<file path="config.mk">
export PLATFORM = asap7
export DESIGN_NAME = servo_sweep_sequencer_flat
export DESIGN_NICKNAME = d
export VERILOG_FILES = /design/src/rtl/servo_pkg.sv /design/src/rtl/servo_sweep_sequencer_if.sv /design/src/rtl/servo_tick_gen.sv /design/src/rtl/servo_sweep_sequencer.sv /design/src/flat_wrapper.sv
export SDC_FILE = /design/constraint.sdc
export NUM_CORES = 1
export LEC_CHECK = 0
export BUFFER_PORTS_ARGS = -buffer_cell BUFx2_ASAP7_75t_R
export CORE_UTILIZATION = 56
export CORNER = TC
export DETAILED_ROUTE_END_ITERATION = 16
export PLACE_DENSITY = 0.86
export SLEW_MARGIN = 40
export SYNTH_ARGS = -nofsm -noshare
export SYNTH_HDL_FRONTEND = slang
export SYNTH_SLANG_ARGS = --single-unit
</file>
<file path="constraint.sdc">
# times in ps, capacitances in fF
create_clock -name clock -period 1120 [get_ports clock]
set_input_delay 168 -clock clock [delete_from_list [all_inputs] [get_ports clock]]
set_output_delay 168 -clock clock [all_outputs]
set_load 1 [all_outputs]
</file>
<file path="src/rtl/servo_pkg.sv">
// Shared definitions for the servo command path: sizes, sequencer state encoding
// and the saturating duty arithmetic used by the sweep sequencer.
package servo_pkg;

    localparam int NUM_SERVOS = 4;
    localparam int DUTY_W     = 8;
    localparam int ADDR_W     = 2;

    typedef enum logic [1:0] {
        ST_IDLE = 2'd0,
        ST_EVAL = 2'd1,
        ST_LOAD = 2'd2
    } seq_state_e;

    // One slew step toward tgt; the 9-bit compare keeps both directions free of wrap.
    function automatic logic [DUTY_W-1:0] slew_duty(
        input logic [DUTY_W-1:0] cur,
        input logic [DUTY_W-1:0] tgt,
        input logic [DUTY_W:0]   step
    );
        logic [DUTY_W:0] c9;
        logic [DUTY_W:0] t9;
        logic [DUTY_W:0] res;
        c9 = {1'b0, cur};
        t9 = {1'b0, tgt};
        if (c9 < t9) begin
            res = (t9 > (c9 + step)) ? (c9 + step) : t9;
        end else if (c9 > t9) begin
            res = (c9 > (t9 + step)) ? (c9 - step) : t9;
        end else begin
            res = c9;
        end
        return res[DUTY_W-1:0];
    endfunction

    function automatic logic [DUTY_W-1:0] clamp_duty(
        input logic [DUTY_W-1:0] val,
        input logic [DUTY_W-1:0] lo,
        input logic [DUTY_W-1:0] hi
    );
        logic [DUTY_W-1:0] res;
        if (val < lo) begin
            res = lo;
        end else if (val > hi) begin
            res = hi;
        end else begin
            res = val;
        end
        return res;
    endfunction

endpackage

</file>
<file path="src/rtl/servo_sweep_sequencer_if.sv">
// Target-write and controller-load bundle between host logic, the sweep
// sequencer and the servo controller.
interface servo_sweep_sequencer_if;
    import servo_pkg::*;

    logic              wr_en;
    logic [ADDR_W-1:0] wr_addr;
    logic [DUTY_W-1:0] wr_data;
    logic              load;
    logic [ADDR_W-1:0] servo_address;
    logic [DUTY_W-1:0] switch_duty_cycle;

    modport master (
        output wr_en, wr_addr, wr_data,
        input  load, servo_address, switch_duty_cycle
    );

    modport slave (
        input  wr_en, wr_addr, wr_data,
        output load, servo_address, switch_duty_cycle
    );

endinterface

</file>
<file path="src/rtl/servo_tick_gen.sv">
// Free-running step-tick divider: one-cycle tick each time the counter wraps
// from TICK_DIV-1 back to 0.
module servo_tick_gen #(
    parameter int unsigned TICK_DIV = 50000
) (
    input  logic clock,
    input  logic reset,
    output logic tick
);

    localparam int CNT_W = $clog2(TICK_DIV);
    localparam logic [CNT_W-1:0] CNT_LAST = CNT_W'(TICK_DIV - 1);
    localparam logic [CNT_W-1:0] CNT_PRE  = CNT_W'(TICK_DIV - 2);

    logic [CNT_W-1:0] cnt_q;
    logic [CNT_W-1:0] cnt_d;
    logic             tick_q;
    logic             tick_d;

    // Tick is registered one count early so it is high while the counter sits at its last value.
    always_comb begin
        cnt_d  = cnt_q;
        tick_d = 1'b0;
        if (cnt_q == CNT_LAST) begin
            cnt_d = {CNT_W{1'b0}};
        end else begin
            cnt_d = cnt_q + 1'b1;
        end
        tick_d = (cnt_q == CNT_PRE);
    end

    // Counter and tick registers.
    always_ff @(posedge clock) begin
        if (reset) begin
            cnt_q  <= {CNT_W{1'b0}};
            tick_q <= 1'b0;
        end else begin
            cnt_q  <= cnt_d;
            tick_q <= tick_d;
        end
    end

    assign tick = tick_q;

endmodule

</file>
<file path="src/rtl/servo_sweep_sequencer.sv">
// Holds per-servo target/current duty and, once per step tick, slews each servo
// toward its target, issuing a one-cycle load for every changed or dirty servo.
module servo_sweep_sequencer
    import servo_pkg::*;
#(
    parameter int unsigned TICK_DIV  = 50000,
    parameter int unsigned STEP      = 1,
    parameter int unsigned DUTY_MIN  = 0,
    parameter int unsigned DUTY_MAX  = 255,
    parameter int unsigned DUTY_INIT = 0
) (
    input  logic                    clock,
    input  logic                    reset,
    servo_sweep_sequencer_if.slave  bus,
    output logic                    busy,
    output logic                    all_settled
);

    localparam logic [DUTY_W:0]   STEP_C = (DUTY_W + 1)'(STEP);
    localparam logic [DUTY_W-1:0] DMIN_C = DUTY_W'(DUTY_MIN);
    localparam logic [DUTY_W-1:0] DMAX_C = DUTY_W'(DUTY_MAX);
    localparam logic [DUTY_W-1:0] INIT_C = DUTY_W'(DUTY_INIT);

    seq_state_e             state_q, state_d;
    logic [ADDR_W-1:0]      idx_q, idx_d;
    logic [DUTY_W-1:0]      cur_q [NUM_SERVOS];
    logic [DUTY_W-1:0]      cur_d [NUM_SERVOS];
    logic [DUTY_W-1:0]      tgt_q [NUM_SERVOS];
    logic [DUTY_W-1:0]      tgt_d [NUM_SERVOS];
    logic [NUM_SERVOS-1:0]  dirty_q, dirty_d;
    logic                   load_q, load_d;
    logic [ADDR_W-1:0]      addr_q, addr_d;
    logic [DUTY_W-1:0]      duty_q, duty_d;
    logic                   busy_q, busy_d;
    logic                   settled_q, settled_d;
    logic                   tick_s;
    logic [DUTY_W-1:0]      eval_val_s;

    servo_tick_gen #(.TICK_DIV(TICK_DIV)) u_tick (
        .clock (clock),
        .reset (reset),
        .tick  (tick_s)
    );

    assign eval_val_s = slew_duty(cur_q[idx_q], tgt_q[idx_q], STEP_C);

    // Sequencer next state, slew update, load outputs and target writes.
    always_comb begin
        state_d   = state_q;
        idx_d     = idx_q;
        cur_d     = cur_q;
        tgt_d     = tgt_q;
        dirty_d   = dirty_q;
        load_d    = 1'b0;
        addr_d    = addr_q;
        duty_d    = duty_q;
        settled_d = (dirty_q == {NUM_SERVOS{1'b0}});

        case (state_q)
            ST_IDLE: begin
                if (tick_s) begin
                    state_d = ST_EVAL;
                    idx_d   = {ADDR_W{1'b0}};
                end else begin
                    state_d = ST_IDLE;
                end
            end
            ST_EVAL: begin
                cur_d[idx_q] = eval_val_s;
                if ((eval_val_s != cur_q[idx_q]) || dirty_q[idx_q]) begin
                    state_d = ST_LOAD;
                    load_d  = 1'b1;
                    addr_d  = idx_q;
                    duty_d  = eval_val_s;
                end else if (idx_q == 2'd3) begin
                    state_d = ST_IDLE;
                end else begin
                    idx_d = idx_q + 2'd1;
                end
            end
            ST_LOAD: begin
                if (cur_q[idx_q] == tgt_q[idx_q]) begin
                    dirty_d[idx_q] = 1'b0;
                end else begin
                    dirty_d[idx_q] = dirty_q[idx_q];
                end
                if (idx_q == 2'd3) begin
                    state_d = ST_IDLE;
                end else begin
                    state_d = ST_EVAL;
                    idx_d   = idx_q + 2'd1;
                end
            end
            default: begin
                state_d = ST_IDLE;
                idx_d   = {ADDR_W{1'b0}};
            end
        endcase

        // A write always lands and overrides any dirty clear in the same cycle.
        if (bus.wr_en) begin
            tgt_d[bus.wr_addr]   = clamp_duty(bus.wr_data, DMIN_C, DMAX_C);
            dirty_d[bus.wr_addr] = 1'b1;
        end else begin
            dirty_d = dirty_d;
        end

        for (int i = 0; i < NUM_SERVOS; i++) begin
            settled_d = settled_d & (cur_q[i] == tgt_q[i]);
        end
        busy_d = (state_d != ST_IDLE);
    end

    // State, register file and registered outputs.
    always_ff @(posedge clock) begin
        if (reset) begin
            state_q   <= ST_IDLE;
            idx_q     <= {ADDR_W{1'b0}};
            for (int i = 0; i < NUM_SERVOS; i++) begin
                cur_q[i] <= INIT_C;
                tgt_q[i] <= INIT_C;
            end
            dirty_q   <= {NUM_SERVOS{1'b1}};
            load_q    <= 1'b0;
            addr_q    <= {ADDR_W{1'b0}};
            duty_q    <= INIT_C;
            busy_q    <= 1'b0;
            settled_q <= 1'b0;
        end else begin
            state_q   <= state_d;
            idx_q     <= idx_d;
            cur_q     <= cur_d;
            tgt_q     <= tgt_d;
            dirty_q   <= dirty_d;
            load_q    <= load_d;
            addr_q    <= addr_d;
            duty_q    <= duty_d;
            busy_q    <= busy_d;
            settled_q <= settled_d;
        end
    end

    assign bus.load              = load_q;
    assign bus.servo_address     = addr_q;
    assign bus.switch_duty_cycle = duty_q;
    assign busy                  = busy_q;
    assign all_settled           = settled_q;

endmodule

</file>
<file path="src/flat_wrapper.sv">
// flat-port wrapper written by rule: the top's interface ports become plain ports
module servo_sweep_sequencer_flat import servo_pkg::*;
#(
    parameter int unsigned TICK_DIV  = 50000,
    parameter int unsigned STEP      = 1,
    parameter int unsigned DUTY_MIN  = 0,
    parameter int unsigned DUTY_MAX  = 255,
    parameter int unsigned DUTY_INIT = 0
)
  (clock, reset, busy, all_settled, bus_wr_en, bus_wr_addr, bus_wr_data, bus_load, bus_servo_address, bus_switch_duty_cycle);
  servo_sweep_sequencer_if bus_i ();
  input  logic clock;
  input  logic reset;
  output logic busy;
  output logic all_settled;
  input wire logic [$bits(bus_i.wr_en)-1:0] bus_wr_en;
  input wire logic [$bits(bus_i.wr_addr)-1:0] bus_wr_addr;
  input wire logic [$bits(bus_i.wr_data)-1:0] bus_wr_data;
  output wire logic [$bits(bus_i.load)-1:0] bus_load;
  output wire logic [$bits(bus_i.servo_address)-1:0] bus_servo_address;
  output wire logic [$bits(bus_i.switch_duty_cycle)-1:0] bus_switch_duty_cycle;
  assign bus_i.wr_en = bus_wr_en;
  assign bus_i.wr_addr = bus_wr_addr;
  assign bus_i.wr_data = bus_wr_data;
  assign bus_load = bus_i.load;
  assign bus_servo_address = bus_i.servo_address;
  assign bus_switch_duty_cycle = bus_i.switch_duty_cycle;
  servo_sweep_sequencer #(.TICK_DIV(TICK_DIV), .STEP(STEP), .DUTY_MIN(DUTY_MIN), .DUTY_MAX(DUTY_MAX), .DUTY_INIT(DUTY_INIT)) u_core (.clock(clock), .reset(reset), .bus(bus_i), .busy(busy), .all_settled(all_settled));
endmodule
</file>
==> results of run 1 <==
[per-layer routing]
layer,track usage,share of wire
M2,0.271,0.36
M6,0,0
M3,0.238,0.50
M5,0.0247,0.021
M7,0,0
M4,0.0312,0.12
[cell usage in the layout, fill, tap and decap left out, types with 2 or more instances in the layout]
master / instances
AOI21x1: 6
OA21x2: 15
AND2x2: 53
AO211x2: 48
INVx8: 2
AO21x1: 17
BUFx3: 3
AO22x1: 2
AND4x1: 15
BUFx2: 25
AOI211x1: 35
INVx1: 58
BUFx4: 9
XOR2x2: 5
OA211x2: 69
XNOR2x2: 28
AO32x1: 18
AO222x2: 2
AO221x1: 14
OAI22x1: 4
DFFHQNx1: 101
MAJx2: 3
NOR2x1: 34
AOI221x1: 2
OAI21x1: 13
OR3x1: 40
AND5x1: 7
AOI22x1: 9
INVx2: 2
AND3x1: 35
OR4x1: 12
OR2x2: 26
NAND2x1: 77
OA31x2: 6
[cell type report]
cell class              instances  area, um^2  share of cell area
multi-input cells             597        71.9               0.640
repair buffers                 30        2.46              0.0219
inverters                      61        2.73              0.0243
flip-flops and latches        102        29.8               0.265
clock inverters                 6        1.18              0.0105
clock buffers                  10        1.36              0.0121
well taps                     102        2.97              0.0265
[kinds of logic (layout without fill, tap and decap cells)]
group                    count (synthesis)  count (layout)  synth area share
AO/OA/AOI/OAI                          261             261             0.362
XOR/XNOR                                33              33            0.0489
adder cells (fa/ha/maj)                  3               3           0.00364
buffers and inverters                  106             107            0.0608
flip-flops                             102             102             0.275
AND/OR/NAND/NOR                        300             300             0.250
[worst max path at each step]
stage                          from                               to  cells past startpoint
floorplan           u_core.idx_q[0]                  u_core.idx_q[1]                     12
global placement    u_core.idx_q[0]  u_core.bus.switch_duty_cycle[6]                     12
detailed placement  u_core.idx_q[0]  u_core.bus.switch_duty_cycle[6]                     12
CTS                 u_core.idx_q[0]  u_core.bus.switch_duty_cycle[6]                     12
global route        u_core.idx_q[0]  u_core.bus.switch_duty_cycle[6]                     12
finish              u_core.idx_q[0]  u_core.bus.switch_duty_cycle[6]                     12
[worst register-to-register path: cells and delay by family (launching register included)]
kind	cells	stage delay, ps
AO/OA/AOI/OAI	4	221
flip-flops	1	54
AND/OR/NAND/NOR	4	178
buffers and inverters	4	234
[power breakdown]
group / switching (mW) / internal, mW / leakage [nW] / total, mW
clock: 0.0434 / 0.0282 / 2.88 / 0.0716
combinational: 0.0202 / 0.0146 / 80.0 / 0.0349
sequential: 0.00286 / 0.109 / 22.5 / 0.112
total: 0.0665 / 0.152 / 105 / 0.219
[state kept, by name (all words and copies together), names as in the netlist]
| register | count |
|---|---|
| u_core.all_settled | 1 |
| u_core.bus.load | 1 |
| u_core.bus.servo_address | 2 |
| u_core.bus.switch_duty_cycle | 8 |
| u_core.busy | 1 |
| u_core.cur_q | 32 |
| u_core.dirty_q | 4 |
| u_core.idx_q | 2 |
| u_core.state_q | 2 |
| u_core.tgt_q | 32 |
| u_core.u_tick.cnt_q | 16 |
| u_core.u_tick.tick | 1 |
[metrics by stage]
stage          hold WS, ps  area (um^2)
5_1_grt               67.7          112
2_1_floorplan         66.2          108
6_report              66.0          112
3_3_place_gp          66.9          109
4_1_cts               66.4          112
3_5_place_dp          67.3          110
==> flow_metrics.env, run 1 <==
export IMPL_initial_core_util=0.568
export IMPL_tightest_slew_ps=185
export IMPL_rows=51
export IMPL_drt_pass1_iterations=4
export IMPL_vias_per_cell=8.76
export IMPL_synth_area_leaders="DFFHQNx1 27%, AO211x2 10%, OA211x2 7.4%"
export IMPL_reg2regPathDepth=12
export IMPL_synthTopCellsByCount="102 x DFFHQNx1, 77 x NAND2x1, 69 x OA211x2"
export IMPL_yosysWarnings=1
export IMPL_final_nets=814
export IMPL_die_area_um2=253
export IMPL_avgSynthCellArea_um2=0.134
export IMPL_hold_viol_final=0
export IMPL_vdd_drop_max_v=0.000814
export IMPL_critical_path_slowest_cell="BUFx3"
export IMPL_fmax_mhz=1450
export IMPL_hp_start="u_core.bus.switch_duty_cycle[5]"
export IMPL_crit_type="flip-flop to flip-flop"
export IMPL_drtIter0Drc=239
export IMPL_cp_num_buf_inv=4
export IMPL_ctsLongestPathBuffers=2
export IMPL_cap_violations=0
export IMPL_rr_startpoint="u_core.idx_q[0]"
export IMPL_arrival_ps=756
export IMPL_die_y_um=15.9
export IMPL_htree_levels=3
export IMPL_cts_tree="built"
export IMPL_ios=26
export IMPL_slew_headroom=0.421
export IMPL_hold_path_class="flip-flop to flip-flop"
export IMPL_syn2layout_area_growth_pct=3.83
export IMPL_yosysMostFrequentCell="DFFHQNx1"
export IMPL_layout_cells_non_filler=908
export IMPL_globalRouteOverflowTotal=0
export IMPL_drt_antenna_violating_nets=0
export IMPL_postCtsSetupBuffers=0
export IMPL_syn_inst=805
export IMPL_globalplace_congestion=0.614
export IMPL_fin_crit_sh=0.614
export IMPL_hold_path_end="u_core.bus.switch_duty_cycle[5]"
export IMPL_worst_slack_ps=432
export IMPL_synth_sequential_area_ratio=0.275
export IMPL_power_leakage_nw=105
export IMPL_core_area_um2=190
export IMPL_wirelength_um=2420
export IMPL_cp_end_kind="flip-flop"
export IMPL_port_buffers=25
export IMPL_grt_max_degree=59
export IMPL_status="complete, no violations"
export IMPL_crit_chain="BUFx3, INVx2, BUFx3, AOI211x1, OA211x2, OR4x1, OR4x1, OA21x2, NAND2x1, INVx2, AND2x2, AO32x1"
export IMPL_drc=0
export IMPL_hold_depth=2
export IMPL_skew_ps=5.94
export IMPL_nFillCells=910
export IMPL_slowest_delay_ps=88
export IMPL_start_kind="flip-flop"
export IMPL_worstPathMaxFanout=52
export IMPL_clk_latency_ps=70
export IMPL_syn_area_um2=108
export IMPL_yosys_area_top_type_share=0.275
export IMPL_final_util=0.590
export IMPL_grt_pass1_vias=6910
export IMPL_grt_usage=0.117
export IMPL_p_per_area_nw_per_um2=1950
export IMPL_grt_pass1_wl_um=3680
export IMPL_synth_seq_cells=102
export IMPL_fp_dieW_um=15.9
export IMPL_r2r_end="u_core.bus.switch_duty_cycle[6]"
export IMPL_min_period_ps=688
export IMPL_cts_root_buffer="BUFx4"
export IMPL_clock_sinks=102
export IMPL_drv_slew=0
export IMPL_fin_setup_tns_ps=0
export IMPL_synth_top_area_cell="DFFHQNx1"
export IMPL_m2_length_um=865
export IMPL_synth_nets=818
export IMPL_cts_hold_buf=0
export IMPL_finalPower_mw=0.219
export IMPL_cts_made_buffers=9
export IMPL_avgRoutedWirePerCell_um=2.67
export IMPL_crit_family="buffers and inverters"
export IMPL_setup_viol=0
export IMPL_antenna_cells=0
export IMPL_synth_flop_cell="DFFHQNx1"
export IMPL_dp_hpwl_um=1860
export IMPL_reg2reg_slack_ps=432
export IMPL_wl_m3_um=1220
export IMPL_clkTransAtPathRegs_ps=35
export IMPL_drive_gt1_frac=0.381
export IMPL_required_ps=1189
export IMPL_post_place_ws_ps=466
export IMPL_ys_types=37
export IMPL_synthArstFlopShare=0
export IMPL_route_vias_total=7953
export IMPL_m4_length_um=288
export IMPL_cts_resized=0
export IMPL_dp_cells=892
export IMPL_rsz0062_at_grt="no"
No activity file was read; power rests on OpenSTA's default activity.
==> run 2, diff against run 1 <==
ABC_AREA = 1   (was unset)
PLACE_DENSITY = 0.89   (was 0.86)
clock period = 630 ps   (was 1120 ps; I/O delays follow)
==> run 2 against run 1 <==
Synthesized area fell by 7.4%. Clock-buffer cell count up 3. Worst setup slack got worse by 380 ps. Clock power rose by 66%. Cell count grew 4.7%. Largest power group unchanged. Total power is 76% higher.
==> flow_metrics.env, run 2 <==
export IMPL_cap_violations=0
export IMPL_drc=0
export IMPL_final_util=0.588
export IMPL_clkTransAtPathRegs_ps=28
export IMPL_clkPwrFrac=0.307
export IMPL_cts_hold_buf=0
export IMPL_cts_made_buffers=9
export IMPL_globalplace_congestion=0.587
export IMPL_rows=49
export IMPL_globalRouteOverflowTotal=0
export IMPL_ys_types=35
export IMPL_avgRoutedWirePerCell_um=2.05
export IMPL_drive_gt1_frac=0.205
export IMPL_fin_setup_tns_ps=0
export IMPL_synth_seq_cells=102
export IMPL_reg_top3="u_core.cur_q (32), u_core.tgt_q (32), u_core.u_tick.cnt_q (16)"
export IMPL_synthArstFlopShare=0
export IMPL_die_y_um=15.4
export IMPL_power_switching_mw=0.114
export IMPL_fin_crit_sh=0.909
export IMPL_clk_latency_ps=67
export IMPL_min_period_ps=573
export IMPL_required_ps=682
export IMPL_final_design_area_no_fill_um2=104
export IMPL_drv_slew=0
export IMPL_final_cell_mix="121 x INVx1, 108 x NOR2x1, 101 x DFFHQNx1"
export IMPL_synthTopCellsByCount="121 x INVx1, 108 x NOR2x1, 102 x DFFHQNx1"
export IMPL_die_area_um2=236
export IMPL_clock_sinks=102
export IMPL_grt_pass1_wl_um=3140
export IMPL_port_buffers=25
export IMPL_vias_per_cell=7.34
export IMPL_final_nets=862
export IMPL_start_kind="flip-flop"
export IMPL_vdd_drop_max_v=0.00156
export IMPL_arrival_ps=625
export IMPL_wirelength_um=1950
export IMPL_reg2reg_slack_ps=57
export IMPL_hold_path_class="flip-flop to flip-flop"
export IMPL_antenna_cells=0
export IMPL_ctsLongestPathBuffers=2
export IMPL_dp_hpwl_um=1480
export IMPL_p_seq_frac=0.513
export IMPL_htree_levels=3
export IMPL_yosysMostFrequentCell="INVx1"
export IMPL_fmax_mhz=1750
export IMPL_cts_resized=0
export IMPL_worstPathMaxFanout=39
export IMPL_hp_start="u_core.bus.switch_duty_cycle[6]"
export IMPL_hold_path_end="u_core.bus.switch_duty_cycle[6]"
export IMPL_p_per_area_nw_per_um2=3720
export IMPL_core_area_um2=176
export IMPL_synth_top_area_cell="DFFHQNx1"
export IMPL_slew_headroom=0.408
export IMPL_pwr_share_comb=0.180
export IMPL_cts_tree="built"
export IMPL_syn2layout_area_growth_pct=3.54
export IMPL_grt_pass1_vias=6414
export IMPL_synth_nets=860
export IMPL_hold_viol_final=0
export IMPL_ios=26
export IMPL_synth_area_leaders="DFFHQNx1 30%, NOR2x1 9.4%, NAND2x1 8.3%"
export IMPL_yosysWarnings=1
export IMPL_power_leakage_nw=95.3
export IMPL_reg2regPathDepth=15
export IMPL_synth_sequential_area_ratio=0.297
export IMPL_cts_root_buffer="BUFx4"
export IMPL_finalPower_mw=0.386
export IMPL_layout_commonest_cell="INVx1"
export IMPL_nFillCells=874
export IMPL_initial_core_util=0.568
export IMPL_fp_dieW_um=15.4
export IMPL_rsz0062_at_grt="no"
export IMPL_setup_viol=0
export IMPL_syn_inst=847
export IMPL_r2r_end="u_core.bus.switch_duty_cycle[4]"
export IMPL_placed_cell_area_um2=102
export IMPL_synth_flop_cell="DFFHQNx1"
export IMPL_hold_depth=2
export IMPL_crit_type="flip-flop to flip-flop"
export IMPL_intPower_mw=0.272
export IMPL_drt_pass1_iterations=4
export IMPL_drt_antenna_violating_nets=0
export IMPL_postCtsSetupBuffers=0
export IMPL_grt_usage=0.104
export IMPL_drtIter0Drc=209
export IMPL_avgSynthCellArea_um2=0.118
export IMPL_status="complete, no violations"
export IMPL_grt_max_degree=49
export IMPL_tightest_slew_ps=189
export IMPL_route_vias_total=6979
export IMPL_yosys_area_top_type_share=0.297
export IMPL_syn_area_um2=100
export IMPL_rr_startpoint="u_core.idx_q[0]"
export IMPL_cp_end_kind="flip-flop"
export IMPL_swShare=0.296
export IMPL_skew_ps=5.47
[run 2: cell count changes after synthesis, sizes merged, moves of 24 or more]
cell | previous run | this run
OAI21 | 13 | 45
OA211 | 69 | 35
AND2 | 53 | 22
AO211 | 48 | 0
OR2 | 26 | 2
NAND2 | 77 | 106
OR3 | 40 | 10
AOI211 | 35 | 0
AOI21 | 6 | 65
AO21 | 17 | 57
INV | 61 | 127
NOR2 | 34 | 110
[run 2: how the worst max path moves through the flow]
stage               startpoint                               to  slack, ps  cells after the start
6_report       u_core.idx_q[0]  u_core.bus.switch_duty_cycle[4]         57                     15
5_1_grt        u_core.idx_q[0]  u_core.bus.switch_duty_cycle[5]         42                     15
4_1_cts        u_core.idx_q[0]  u_core.bus.switch_duty_cycle[2]         74                     14
3_5_place_dp   u_core.idx_q[0]  u_core.bus.switch_duty_cycle[3]         76                     14
3_3_place_gp   u_core.idx_q[0]  u_core.bus.switch_duty_cycle[5]         90                     14
2_1_floorplan  u_core.idx_q[0]                  u_core.cur_q[2]        193                     16
[run 2: cell type report]
| type | instances | area, um^2 | share of cell area |
|---|---|---|---|
| flip-flops and latches | 102 | 29.8 | 0.287 |
| well taps | 98 | 2.86 | 0.0276 |
| clock inverters | 2 | 0.452 | 0.00436 |
| repair buffers | 28 | 2.14 | 0.0207 |
| clock buffers | 13 | 1.71 | 0.0164 |
| multi-input cells | 581 | 61.1 | 0.589 |
| inverters | 127 | 5.70 | 0.0550 |
[run 2: power by group through the flow]
stage | logic [mW] | clock network (mW) | registers, mW
5_1_grt | 0.0723 | 0.124 | 0.198
3_5_place_dp | 0.0686 | 0 | 0.207
6_report | 0.0693 | 0.119 | 0.198
2_1_floorplan | 0.0603 | 0 | 0.206
4_1_cts | 0.0687 | 0.119 | 0.198
3_3_place_gp | 0.0681 | 0 | 0.206
[run 2: cells by family (layout without fill, tap and decap cells)]
kind of cell / after synthesis / count (layout) / share of synthesized area
simple gates: 307 / 307 / 0.288
xor+xnor: 38 / 38 / 0.0608
flops: 102 / 102 / 0.297
buf+inv: 164 / 170 / 0.0931
compound gates: 236 / 236 / 0.262
[run 2: critical path: stages (launching register included)]
cell and delay (ps):
DFFHQNx2 67, BUFx3 66, NOR2x1 45, INVx1 19, AOI21x1 12, NOR2x1 31
NAND2x1 25, NAND2x1 20, NOR2x1 11, AND2x2 24, NAND2x2 24, NOR2x1 28
NOR2x2 43, INVx1 53, AO21x1 38, AOI21x1 13
[run 2: per-stage QoR]
| step | setup slack [ps] | std cells | hold WS [ps] |
|---|---|---|---|
| 2_1_floorplan | 193 | 847 | 63.5 |
| 5_1_grt | 42.0 | 951 | 70.3 |
| 4_1_cts | 73.5 | 951 | 66.6 |
| 3_5_place_dp | 76.5 | 936 | 66.7 |
| 6_report | 57.3 | 951 | 65.9 |
| 3_3_place_gp | 89.9 | 936 | 65.9 |
[run 2: per-layer routing]
| layer | wire length (um) | GRT usage | share of wire |
|---|---|---|---|
| M7 | 0 | 0 | 0 |
| M6 | 0 | 0 | 0 |
| M5 | 40 | 0.0211 | 0.021 |
| M4 | 208 | 0.0175 | 0.11 |
| M3 | 1000 | 0.216 | 0.51 |
| M2 | 702 | 0.248 | 0.36 |
==> run 3, diff against run 2 <==
SYNTH_HIERARCHICAL = 1   (was unset)
SYNTH_MINIMUM_KEEP_SIZE = 0   (was unset)
==> run 3 against run 2 <==
Utilization increased by 0.46 points. Synthesized area up 8.6%. Sequential cell count did not move. Total power increased by 1.1%. Via count is 5.9% higher. Sequential power barely moved. First-iteration DRC count shrank 13%. Worst setup slack worse by 1.2 ps. Highest routed layer unchanged. Global-route usage down 0.50 points. Die area up 7.5%. Combinational power increased by 7.8%. Non-clock buffer count up 7.
==> flow_metrics.env, run 3 <==
export IMPL_drv_slew=0
export IMPL_cp_end_kind="flip-flop"
export IMPL_vdd_drop_max_v=0.00164
export IMPL_initial_core_util=0.569
export IMPL_cts_root_buffer="BUFx4"
export IMPL_antenna_cells=0
export IMPL_drt_antenna_violating_nets=0
export IMPL_globalplace_congestion=0.606
export IMPL_layout_commonest_cell="NOR2x1"
export IMPL_route_vias_total=7389
export IMPL_avgSynthCellArea_um2=0.120
export IMPL_fp_dieW_um=15.9
export IMPL_tightest_slew_ps=152
export IMPL_rows=51
export IMPL_setup_viol=0
export IMPL_hold_viol_final=0
export IMPL_die_y_um=15.9
export IMPL_dp_cells=1003
export IMPL_hold_path_end="u_core/state_q[0]"
export IMPL_vias_per_cell=7.24
export IMPL_placed_cell_area_um2=110
export IMPL_grt_pass1_vias=6772
export IMPL_cts_made_buffers=9
export IMPL_p_per_area_nw_per_um2=3450
export IMPL_power_leakage_nw=103
export IMPL_synth_flop_cell="DFFHQNx1"
export IMPL_ctsLongestPathBuffers=2
export IMPL_die_area_um2=254
export IMPL_drive_gt1_frac=0.223
export IMPL_min_period_ps=574
export IMPL_drc=0
export IMPL_final_nets=927
export IMPL_synthTopCellsByCount="142 x NOR2x1, 121 x INVx1, 104 x NAND2x1"
export IMPL_skew_ps=7.30
export IMPL_arrival_ps=628
export IMPL_synth_seq_cells=102
export IMPL_fin_setup_tns_ps=0
export IMPL_reg2regPathDepth=15
export IMPL_synth_nets=918
export IMPL_reg2reg_slack_ps=56
export IMPL_port_buffers=25
export IMPL_slew_headroom=0.526
export IMPL_htree_levels=3
export IMPL_syn_inst=905
export IMPL_finalPower_mw=0.390
export IMPL_reg_top3="u_core/cur_q (32), u_core/tgt_q (32), u_core/u_tick/cnt_q (16)"
export IMPL_grt_max_degree=50
export IMPL_final_design_area_no_fill_um2=113
export IMPL_globalRouteOverflowTotal=0
export IMPL_worstPathMaxFanout=37
export IMPL_grt_usage=0.0991
export IMPL_yosys_area_top_type_share=0.273
export IMPL_r2r_end="u_core/bus.switch_duty_cycle[2]"
export IMPL_wirelength_um=2010
export IMPL_avgRoutedWirePerCell_um=1.97
export IMPL_final_cell_mix="142 x NOR2x1, 121 x INVx1, 104 x NAND2x1"
export IMPL_synth_sequential_area_ratio=0.273
export IMPL_drtIter0Drc=181
export IMPL_rsz0062_at_grt="no"
export IMPL_cts_tree="built"
export IMPL_rr_startpoint="u_core/idx_q[0]"
export IMPL_hold_depth=2
export IMPL_clock_sinks=102
export IMPL_syn2layout_area_growth_pct=4.05
export IMPL_fin_crit_sh=0.911
export IMPL_status="complete, no violations"
export IMPL_dp_hpwl_um=1550
export IMPL_syn_area_um2=109
export IMPL_drt_pass1_iterations=4
export IMPL_required_ps=685
export IMPL_synth_top_area_cell="DFFHQNx1"
export IMPL_synthArstFlopShare=0
export IMPL_postCtsSetupBuffers=0
export IMPL_start_kind="flip-flop"
export IMPL_hp_start="reset"
export IMPL_grt_pass1_wl_um=3220
export IMPL_layout_cells_non_filler=1021
export IMPL_ys_types=41
export IMPL_clkTransAtPathRegs_ps=35
export IMPL_fmax_mhz=1740
export IMPL_yosysWarnings=34
export IMPL_core_area_um2=191
export IMPL_yosysMostFrequentCell="NOR2x1"
export IMPL_cap_violations=0
export IMPL_cts_resized=0
export IMPL_hold_path_class="primary input to flip-flop"
export IMPL_crit_type="flip-flop to flip-flop"
export IMPL_ios=26
export IMPL_synth_area_leaders="DFFHQNx1 27%, NOR2x1 11%, NAND2x1 8.4%"
export IMPL_cts_hold_buf=0
export IMPL_clk_latency_ps=71
## run 3: cell type report
class | count | area (um^2)
well taps | 102 | 2.97
clock inverters | 7 | 1.71
multi-input cells | 636 | 68.7
fillers | 978 | 77.9
flip-flops and latches | 102 | 29.8
inverters | 130 | 5.99
clock buffers | 9 | 0.919
repair buffers | 35 | 3.13
## run 3: worst max-delay path by stage
stage,to,startpoint,slack [ps],depth (start not counted)
4_1_cts,u_core/bus.switch_duty_cycle[2],u_core/idx_q[0],69,15
3_5_place_dp,u_core/bus.switch_duty_cycle[4],u_core/idx_q[0],72,15
3_3_place_gp,u_core/bus.switch_duty_cycle[6],u_core/idx_q[0],84,15
5_1_grt,u_core/bus.switch_duty_cycle[0],u_core/idx_q[0],40,15
2_1_floorplan,u_core/bus.switch_duty_cycle[2],u_core/idx_q[0],185,14
6_report,u_core/bus.switch_duty_cycle[2],u_core/idx_q[0],56,15
## run 3: through the flow
step | hold WS [ps] | util | setup WS, ps
after global placement | 66.4 | 0.575 | 84.3
after detailed placement | 66.6 | 0.576 | 72.2
after CTS | 65.7 | 0.590 | 68.9
after floorplan | 64.4 | - | 185
final | 58.2 | 0.592 | 56.1
after global routing | 55.0 | 0.592 | 40.0
## run 3: power by group
part / switching [mW] / internal, mW / total [mW]
clock network: 0.0805 / 0.0363 / 0.117
logic: 0.0480 / 0.0266 / 0.0747
registers: 0.00424 / 0.194 / 0.199
## run 3: cell families after synthesis
group | count (synthesis) | synth area share
AND/OR/NAND/NOR | 340 | 0.303
AO/OA/AOI/OAI | 247 | 0.257
buffers and inverters | 167 | 0.0950
flip-flops | 102 | 0.273
XOR/XNOR | 48 | 0.0708
adder cells (fa/ha/maj) | 1 | 0.00121
## run 3: routing by layer
| layer | wire (um) | part of all wire | vias to the layer above | global-route usage |
|---|---|---|---|---|
| M7 | 0 | 0 | - | 0 |
| M6 | 0 | 0 | 0 | 0 |
| M5 | 38 | 0.019 | 0 | 0.0183 |
| M4 | 186 | 0.092 | 39 | 0.0163 |
| M3 | 1000 | 0.50 | 408 | 0.204 |
| M2 | 785 | 0.39 | 4010 | 0.240 |
| M1 | - | - | 2932 | - |
## run 3: critical path, stage by stage (launching register included)
cell,delay [ps]
DFFHQNx2,110
INVx5,56
NOR2x1,26
OAI21x1,14
NAND2x1,42
XNOR2x2,48
NAND2x1,17
INVx1,12
NAND2x1,17
NOR2x2,32
INVx3,26
NOR2x1,20
NOR2x1,33
INVx2,31
AO21x1,33
AOI21x1,14
